===== src/rtl/soc_bus_arbiter_if.sv =====
// Bus bundle shared by the two masters, the arbiter and the slave fabric.
//   master modport : environment view (CPU and m1 drive requests; the fabric drives s_rdata)
//   slave  modport : arbiter view (serves master requests, drives the slave strobes)
// Signals:
//   m0_* : FemtoRV32 CPU strobe interface (addr, wdata, wmask, rstrb / rdata, rbusy, wbusy)
//   m1_* : secondary master level handshake (req, we, addr, wdata, wmask / gnt, done, rdata)
//   s_*  : single slave access (addr, wdata, wmask, rstrb / rdata)
interface soc_bus_arbiter_if;
    localparam int unsigned ADDR_W = 32;
    localparam int unsigned DATA_W = 32;
    localparam int unsigned MASK_W = 4;

    logic [ADDR_W-1:0] m0_addr;
    logic [DATA_W-1:0] m0_wdata;
    logic [MASK_W-1:0] m0_wmask;
    logic              m0_rstrb;
    logic [DATA_W-1:0] m0_rdata;
    logic              m0_rbusy;
    logic              m0_wbusy;

    logic              m1_req;
    logic              m1_we;
    logic [ADDR_W-1:0] m1_addr;
    logic [DATA_W-1:0] m1_wdata;
    logic [MASK_W-1:0] m1_wmask;
    logic              m1_gnt;
    logic              m1_done;
    logic [DATA_W-1:0] m1_rdata;

    logic [ADDR_W-1:0] s_addr;
    logic [DATA_W-1:0] s_wdata;
    logic [MASK_W-1:0] s_wmask;
    logic              s_rstrb;
    logic [DATA_W-1:0] s_rdata;

    modport master (
        output m0_addr, m0_wdata, m0_wmask, m0_rstrb,
        input  m0_rdata, m0_rbusy, m0_wbusy,
        output m1_req, m1_we, m1_addr, m1_wdata, m1_wmask,
        input  m1_gnt, m1_done, m1_rdata,
        input  s_addr, s_wdata, s_wmask, s_rstrb,
        output s_rdata
    );

    modport slave (
        input  m0_addr, m0_wdata, m0_wmask, m0_rstrb,
        output m0_rdata, m0_rbusy, m0_wbusy,
        input  m1_req, m1_we, m1_addr, m1_wdata, m1_wmask,
        output m1_gnt, m1_done, m1_rdata,
        output s_addr, s_wdata, s_wmask, s_rstrb,
        input  s_rdata
    );
endinterface


===== src/rtl/soc_bus_arbiter.sv =====
// Two-master arbiter for the SoC memory/peripheral bus.
// The CPU (m0) strobes are captured into a pending request and answered with
// real rbusy/wbusy stalls; the secondary master (m1) uses a level req/done
// handshake. One slave access is issued at a time: a one-cycle ISSUE strobe
// followed by WAIT_CYCLES (1..15) cycles before s_rdata is sampled.
// Ties are broken round-robin; m0 wins the first tie after reset.
// Ports:
//   clk  : system clock
//   rst  : asynchronous active-high reset
//   bus  : soc_bus_arbiter_if.slave (m0_*, m1_*, s_* signals), all outputs registered
module soc_bus_arbiter #(
    parameter int unsigned WAIT_CYCLES = 1
) (
    input  logic                 clk,
    input  logic                 rst,
    soc_bus_arbiter_if.slave     bus
);
    localparam int unsigned ADDR_W = 32;
    localparam int unsigned DATA_W = 32;
    localparam int unsigned MASK_W = 4;
    localparam int unsigned CNT_W  = 4;

    typedef enum logic [1:0] {
        S_IDLE  = 2'd0,
        S_ISSUE = 2'd1,
        S_WAIT  = 2'd2
    } state_t;

    state_t              state_q, state_d;
    logic                owner_q, owner_d;           // 0 = m0, 1 = m1
    logic                last_owner_q, last_owner_d;
    logic                cur_we_q, cur_we_d;         // kind of the access in flight
    logic [CNT_W-1:0]    cnt_q, cnt_d;

    logic                m0_pend_q, m0_pend_d;
    logic                m0_we_q, m0_we_d;
    logic [ADDR_W-1:0]   m0_addr_q, m0_addr_d;
    logic [DATA_W-1:0]   m0_wdata_q, m0_wdata_d;
    logic [MASK_W-1:0]   m0_wmask_q, m0_wmask_d;
    logic [DATA_W-1:0]   m0_rdata_q, m0_rdata_d;
    logic                m0_rbusy_q, m0_rbusy_d;
    logic                m0_wbusy_q, m0_wbusy_d;

    logic [DATA_W-1:0]   m1_rdata_q, m1_rdata_d;
    logic                m1_done_q, m1_done_d;
    logic                m1_gnt_q, m1_gnt_d;

    logic [ADDR_W-1:0]   s_addr_q, s_addr_d;
    logic [DATA_W-1:0]   s_wdata_q, s_wdata_d;
    logic [MASK_W-1:0]   s_wmask_q, s_wmask_d;
    logic                s_rstrb_q, s_rstrb_d;

    logic                m1_cand;
    logic                grant_m1;

    // Next-state logic: CPU capture, arbitration and access sequencing.
    always_comb begin
        state_d      = state_q;
        owner_d      = owner_q;
        last_owner_d = last_owner_q;
        cur_we_d     = cur_we_q;
        cnt_d        = cnt_q;
        m0_pend_d    = m0_pend_q;
        m0_we_d      = m0_we_q;
        m0_addr_d    = m0_addr_q;
        m0_wdata_d   = m0_wdata_q;
        m0_wmask_d   = m0_wmask_q;
        m0_rdata_d   = m0_rdata_q;
        m1_rdata_d   = m1_rdata_q;
        m1_done_d    = 1'b0;
        m1_gnt_d     = m1_gnt_q;
        s_addr_d     = s_addr_q;
        s_wdata_d    = s_wdata_q;
        s_wmask_d    = '0;
        s_rstrb_d    = 1'b0;
        grant_m1     = 1'b0;
        // m1 keeps req high through its done pulse; that cycle must not regrant.
        m1_cand      = bus.m1_req & ~m1_done_q;

        // CPU strobe capture; a read strobe wins over a simultaneous write.
        if (!m0_pend_q && (bus.m0_rstrb || (|bus.m0_wmask))) begin
            m0_pend_d  = 1'b1;
            m0_we_d    = ~bus.m0_rstrb;
            m0_addr_d  = bus.m0_addr;
            m0_wdata_d = bus.m0_wdata;
            m0_wmask_d = bus.m0_rstrb ? MASK_W'(0) : bus.m0_wmask;
        end

        case (state_q)
            S_IDLE: begin
                if (m0_pend_q || m1_cand) begin
                    grant_m1 = m1_cand && (!m0_pend_q || !last_owner_q);
                    owner_d  = grant_m1;
                    m1_gnt_d = grant_m1;
                    state_d  = S_ISSUE;
                    if (grant_m1) begin
                        cur_we_d  = bus.m1_we;
                        s_addr_d  = bus.m1_addr;
                        s_wdata_d = bus.m1_wdata;
                        s_wmask_d = bus.m1_we ? bus.m1_wmask : MASK_W'(0);
                        s_rstrb_d = ~bus.m1_we;
                    end else begin
                        cur_we_d  = m0_we_q;
                        s_addr_d  = m0_addr_q;
                        s_wdata_d = m0_wdata_q;
                        s_wmask_d = m0_we_q ? m0_wmask_q : MASK_W'(0);
                        s_rstrb_d = ~m0_we_q;
                    end
                end
            end
            S_ISSUE: begin
                cnt_d   = CNT_W'(WAIT_CYCLES);
                state_d = S_WAIT;
            end
            S_WAIT: begin
                if (cnt_q == CNT_W'(1)) begin
                    if (!cur_we_q) begin
                        if (owner_q) m1_rdata_d = bus.s_rdata;
                        else         m0_rdata_d = bus.s_rdata;
                    end
                    if (owner_q) m1_done_d = 1'b1;
                    else         m0_pend_d = 1'b0;
                    last_owner_d = owner_q;
                    m1_gnt_d     = 1'b0;
                    s_addr_d     = '0;
                    s_wdata_d    = '0;
                    state_d      = S_IDLE;
                end else begin
                    cnt_d = cnt_q - CNT_W'(1);
                end
            end
            default: state_d = S_IDLE;
        endcase

        m0_rbusy_d = m0_pend_d & ~m0_we_d;
        m0_wbusy_d = m0_pend_d & m0_we_d;
    end

    // State and output registers.
    always_ff @(posedge clk or posedge rst) begin
        if (rst) begin
            state_q      <= S_IDLE;
            owner_q      <= 1'b0;
            last_owner_q <= 1'b1;
            cur_we_q     <= 1'b0;
            cnt_q        <= '0;
            m0_pend_q    <= 1'b0;
            m0_we_q      <= 1'b0;
            m0_addr_q    <= '0;
            m0_wdata_q   <= '0;
            m0_wmask_q   <= '0;
            m0_rdata_q   <= '0;
            m0_rbusy_q   <= 1'b0;
            m0_wbusy_q   <= 1'b0;
            m1_rdata_q   <= '0;
            m1_done_q    <= 1'b0;
            m1_gnt_q     <= 1'b0;
            s_addr_q     <= '0;
            s_wdata_q    <= '0;
            s_wmask_q    <= '0;
            s_rstrb_q    <= 1'b0;
        end else begin
            state_q      <= state_d;
            owner_q      <= owner_d;
            last_owner_q <= last_owner_d;
            cur_we_q     <= cur_we_d;
            cnt_q        <= cnt_d;
            m0_pend_q    <= m0_pend_d;
            m0_we_q      <= m0_we_d;
            m0_addr_q    <= m0_addr_d;
            m0_wdata_q   <= m0_wdata_d;
            m0_wmask_q   <= m0_wmask_d;
            m0_rdata_q   <= m0_rdata_d;
            m0_rbusy_q   <= m0_rbusy_d;
            m0_wbusy_q   <= m0_wbusy_d;
            m1_rdata_q   <= m1_rdata_d;
            m1_done_q    <= m1_done_d;
            m1_gnt_q     <= m1_gnt_d;
            s_addr_q     <= s_addr_d;
            s_wdata_q    <= s_wdata_d;
            s_wmask_q    <= s_wmask_d;
            s_rstrb_q    <= s_rstrb_d;
        end
    end

    assign bus.m0_rdata = m0_rdata_q;
    assign bus.m0_rbusy = m0_rbusy_q;
    assign bus.m0_wbusy = m0_wbusy_q;
    assign bus.m1_rdata = m1_rdata_q;
    assign bus.m1_done  = m1_done_q;
    assign bus.m1_gnt   = m1_gnt_q;
    assign bus.s_addr   = s_addr_q;
    assign bus.s_wdata  = s_wdata_q;
    assign bus.s_wmask  = s_wmask_q;
    assign bus.s_rstrb  = s_rstrb_q;
endmodule


===== src/flat_wrapper.sv =====
// flat-port wrapper written by rule: the top's interface ports become plain ports
module soc_bus_arbiter_flat 
#(
    parameter int unsigned WAIT_CYCLES = 1
)
  (clk, rst, bus_m0_addr, bus_m0_wdata, bus_m0_wmask, bus_m0_rstrb, bus_m0_rdata, bus_m0_rbusy, bus_m0_wbusy, bus_m1_req, bus_m1_we, bus_m1_addr, bus_m1_wdata, bus_m1_wmask, bus_m1_gnt, bus_m1_done, bus_m1_rdata, bus_s_addr, bus_s_wdata, bus_s_wmask, bus_s_rstrb, bus_s_rdata);
  soc_bus_arbiter_if bus_i ();
  input  logic clk;
  input  logic rst;
  input wire logic [$bits(bus_i.m0_addr)-1:0] bus_m0_addr;
  input wire logic [$bits(bus_i.m0_wdata)-1:0] bus_m0_wdata;
  input wire logic [$bits(bus_i.m0_wmask)-1:0] bus_m0_wmask;
  input wire logic [$bits(bus_i.m0_rstrb)-1:0] bus_m0_rstrb;
  output wire logic [$bits(bus_i.m0_rdata)-1:0] bus_m0_rdata;
  output wire logic [$bits(bus_i.m0_rbusy)-1:0] bus_m0_rbusy;
  output wire logic [$bits(bus_i.m0_wbusy)-1:0] bus_m0_wbusy;
  input wire logic [$bits(bus_i.m1_req)-1:0] bus_m1_req;
  input wire logic [$bits(bus_i.m1_we)-1:0] bus_m1_we;
  input wire logic [$bits(bus_i.m1_addr)-1:0] bus_m1_addr;
  input wire logic [$bits(bus_i.m1_wdata)-1:0] bus_m1_wdata;
  input wire logic [$bits(bus_i.m1_wmask)-1:0] bus_m1_wmask;
  output wire logic [$bits(bus_i.m1_gnt)-1:0] bus_m1_gnt;
  output wire logic [$bits(bus_i.m1_done)-1:0] bus_m1_done;
  output wire logic [$bits(bus_i.m1_rdata)-1:0] bus_m1_rdata;
  output wire logic [$bits(bus_i.s_addr)-1:0] bus_s_addr;
  output wire logic [$bits(bus_i.s_wdata)-1:0] bus_s_wdata;
  output wire logic [$bits(bus_i.s_wmask)-1:0] bus_s_wmask;
  output wire logic [$bits(bus_i.s_rstrb)-1:0] bus_s_rstrb;
  input wire logic [$bits(bus_i.s_rdata)-1:0] bus_s_rdata;
  assign bus_i.m0_addr = bus_m0_addr;
  assign bus_i.m0_wdata = bus_m0_wdata;
  assign bus_i.m0_wmask = bus_m0_wmask;
  assign bus_i.m0_rstrb = bus_m0_rstrb;
  assign bus_m0_rdata = bus_i.m0_rdata;
  assign bus_m0_rbusy = bus_i.m0_rbusy;
  assign bus_m0_wbusy = bus_i.m0_wbusy;
  assign bus_i.m1_req = bus_m1_req;
  assign bus_i.m1_we = bus_m1_we;
  assign bus_i.m1_addr = bus_m1_addr;
  assign bus_i.m1_wdata = bus_m1_wdata;
  assign bus_i.m1_wmask = bus_m1_wmask;
  assign bus_m1_gnt = bus_i.m1_gnt;
  assign bus_m1_done = bus_i.m1_done;
  assign bus_m1_rdata = bus_i.m1_rdata;
  assign bus_s_addr = bus_i.s_addr;
  assign bus_s_wdata = bus_i.s_wdata;
  assign bus_s_wmask = bus_i.s_wmask;
  assign bus_s_rstrb = bus_i.s_rstrb;
  assign bus_i.s_rdata = bus_s_rdata;
  soc_bus_arbiter #(.WAIT_CYCLES(WAIT_CYCLES)) u_core (.clk(clk), .rst(rst), .bus(bus_i));
endmodule

===== config.mk =====
export PLATFORM = ihp-sg13g2
export DESIGN_NAME = soc_bus_arbiter_flat
export DESIGN_NICKNAME = d
export VERILOG_FILES = /design/src/rtl/soc_bus_arbiter_if.sv /design/src/rtl/soc_bus_arbiter.sv /design/src/flat_wrapper.sv
export SDC_FILE = /design/constraint.sdc
export NUM_CORES = 1
export LEC_CHECK = 0
export ABC_AREA = 1
export BUFFER_PORTS_ARGS = -buffer_cell sg13g2_buf_4
export CAP_MARGIN = 5
export CORE_MARGIN = 17
export CORE_UTILIZATION = 30
export DETAILED_ROUTE_END_ITERATION = 10
export PLACE_DENSITY_LB_ADDON = 0.25
export SLEW_MARGIN = 30
export SYNTH_ARGS = -nofsm -noshare
export SYNTH_HDL_FRONTEND = slang
export SYNTH_SLANG_ARGS = --single-unit

===== constraint.sdc =====
create_clock -name clk -period 5.3 [get_ports clk]
set_input_delay 0.53 -clock clk [delete_from_list [all_inputs] [get_ports clk]]
set_output_delay 0.53 -clock clk [all_outputs]
set_load 0.03 [all_outputs]

==> metrics <==
run status finished clean; aggregate negative setup slack 0 ns; Detailed Place HPWL roughly 37 mm; power per standard cell area roughly 300 nW/um^2; required time at the worst-slack endpoint between 5 and 6 ns; largest net degree at the start of global routing 9; worst min-delay path class reg -> reg; y dimension of the die roughly 280 microns; number of synthesis warnings 1; worst-margin pin slew 0.3630 ns; stage delay of the slowest cell on the critical path 0.18 ns; via density per instance around 5.6; WP buf/inv 7; sequential element share of the synthesized area 0.5803; Max Clock Skew ~0.0074 ns; number of buffers added to fix hold violations after cts 0; global router's overall resource usage 0.07380; Resized Gates After CTS 0; worst-path cell with the longest stage delay sg13g2_buf_1; top achievable clock speed just over 500 MHz; net total in the final layout 1671; post-route fraction of the period consumed by the critical path 0.3712; CP dominant cell by count sg13g2_buf_1; drt first-iter violations 379; number of remaining DRC errors 0; count of mapped cells out of synthesis ~1100; Startpoint Class primary input; number of distinct library cells after synthesis 23; worst-case clock buffer depth 3; number of hold violations in the final report 0; Worst Path Max Fanout 8; overall die width approximately 280 microns; Max VDD drop a little under 6000 uV; instance area at placement ~23000 sq um; Sinks on Clock Net ~220; total overflow reported by the global router 0; total number of placement rows between 60 and 70; Tap Count 0; insertion delay of the later-clocked pin in the worst-skew pair about 0.30 ns; Arr. time, crit path ~2.1 ns; share of final-layout standard cells stronger than drive strength 1 0.2365; total leakage power about 2400 nW; Antenna Cells 0; wire length per cell roughly 30 microns; final std cell area, no fill 24040 sq um; flip-flop and latch count after synthesis ~220; count of final max-slew check failures 0; list of cells traversed by the critical path buf_4 > nor2_1 > nand3_1 > nand2_1 > buf_1 > buf_1 > buf_1 > buf_1 > buf_1 > buf_1 > nand2_1 > o21ai_1; cell count after placement between 1000 and 1500; clock-pin transition on the worst setup and hold timing paths ~0.03 ns; Routability Congestion around 0.58; DIE AREA approximately 79000 sq um; worst max-slew margin expressed relative to the limit 0.8552; category of cells accounting for the largest share of critical-path delay buffers and inverters; unrepaired setup endpoints after global routing false; critical path capture point type register; final setup violation count 0; post-synth net total 1265; maximum level of the CTS H-tree 2; area of the core 59570 sq um; IO Count 310; Detailed Routing Iterations Pass 1 4; Antenna Nets Post-Route 0; Min-Delay Startpoint u_core.bus.m1_rdata[3]$_DFFE_PP0P_; starting density of the core 0.3061; detailed-route wire length around 45 mm; global-route wire length before repair 67.00 mm; min setup slack post-route about 3.3 ns; final core utilization 0.4035; number of vias in the routed layout roughly 8300; cell area after synthesis about 18000 sq um; critical path type in -> reg; synth-to-layout area growth 31.83%; hold slack final about 0.29 ns; number of buffers created by CTS 32; final critical delay including setup and external delays 1.967 ns; R2R Path Start u_core.bus.m1_done$_DFF_PP0_; Post-Place Worst Slack 3.023 ns; initial antenna violation count 0; average footprint of a synthesized cell roughly 17 sq um; master cell of the clock root buffer sg13g2_buf_8; Buffers on Ports about 310; overall power of the completed layout ~7.3 mW; launch point of the critical path bus_m0_wmask[1]; CTS tree done; non-filler instance count after layout around 1500; number of max-fanout violations in the final report 0; post-CTS setup-driven buffer insertion count 0; vias in the first global route ~9300; Max Cap Violations 0
==> final timing paths <==
kind	end	slack, ns	cells after the start
max	u_core.m0_addr_q[2]$_DFFE_PP0P_	3.33	12
min	u_core.bus.m1_rdata[3]$_DFFE_PP0P_	0.29	2
max reg2reg	u_core.bus.s_addr[20]$_DFFE_PP0P_	3.55	10
min reg2reg	u_core.bus.m1_rdata[3]$_DFFE_PP0P_	0.29	2
max in group asynchronous	u_core.m0_wdata_q[18]$_DFFE_PP0P_	3.52	7
min in group asynchronous	u_core.bus.m0_rdata[22]$_DFFE_PP0P_	0.56	2
==> cells in the final DEF (no fill, tap or decap), drive strengths merged <==
cell and count:
buf 479, nand2 292, dfrbpq 216, nand3 136, inv 82, nor2 79, o21ai 71, nand2b 66
nand3b 64, a21oi 6, nor2b 2, nor3 2, nand4 1, xnor2 1
==> area by class of cell <==
class / instances / area [sq um]
multi-input cells: 720 / 6127
clock buffers: 33 / 1388
inverters: 82 / 462.7
flip-flops and latches: 216 / 10580
fillers: 3686 / 35530
repair buffers: 446 / 5479
==> routing by layer <==
layer	vias to the layer above	track usage	wire length (microns)
Metal3	47	0.1308	21960
Metal1	4468	-	-
Metal4	2	0	312
Metal5	-	0	6
Metal2	3813	0.1675	22580
==> Yosys cell counts <==
| master | count | area (sq um) |
|---|---|---|
| sg13g2_o21ai_1 | 71 | 644.1 |
| sg13g2_nand3_1 | 136 | 1234 |
| sg13g2_nand2_1 | 291 | 2112 |
| sg13g2_buf_8 | 19 | 448.2 |
| sg13g2_buf_2 | 27 | 244.9 |
| sg13g2_xnor2_1 | 1 | 14.52 |
| sg13g2_nand2_2 | 1 | 10.89 |
| sg13g2_nand2b_1 | 66 | 598.8 |
| sg13g2_nor3_2 | 1 | 16.33 |
| sg13g2_nand3b_1 | 64 | 812.9 |
| sg13g2_buf_1 | 5 | 36.29 |
| sg13g2_nor2b_1 | 1 | 9.072 |
| sg13g2_inv_4 | 2 | 21.77 |
| sg13g2_dfrbpq_1 | 216 | 10580 |
| sg13g2_nor2_2 | 4 | 43.55 |
| sg13g2_nor3_1 | 1 | 9.072 |
| sg13g2_a21oi_1 | 6 | 54.43 |
| sg13g2_inv_1 | 77 | 419.1 |
| sg13g2_inv_2 | 3 | 21.77 |
| sg13g2_nor2b_2 | 1 | 12.70 |
| sg13g2_nand4_1 | 1 | 10.89 |
| sg13g2_nor2_1 | 75 | 544.3 |
| sg13g2_buf_4 | 23 | 333.8 |
==> logic make-up after synthesis <==
group | after synthesis | synth area share
AND/OR/NAND/NOR | 642 | 0.2969
XOR/XNOR | 1 | 0.0007960
flip-flops | 216 | 0.5803
buffers and inverters | 156 | 0.08368
AO/OA/AOI/OAI | 77 | 0.03831
==> tightest hold or removal path: stages (launching register included) <==
cell	delay (ns)
sg13g2_dfrbpq_1	0.18
sg13g2_nand2_1	0.04
sg13g2_nand2_1	0.04
==> power breakdown <==
part           total [mW]  internal, mW  switching [mW]
combinational        2.44          1.03            1.41
clock                1.29         0.832           0.459
sequential           3.59          3.30           0.292
==> sequential cells by signal, summed over array words and instances (netlist names), 2 cells and up <==
name,flops
u_core.bus.s_addr,32
u_core.m0_wdata_q,32
u_core.bus.s_wmask,4
u_core.state_q,2
u_core.bus.m0_rdata,32
u_core.m0_addr_q,32
u_core.cnt_q,4
u_core.bus.s_wdata,32
u_core.bus.m1_rdata,32
u_core.m0_wmask_q,4
(Power assumes the default switching activity.)
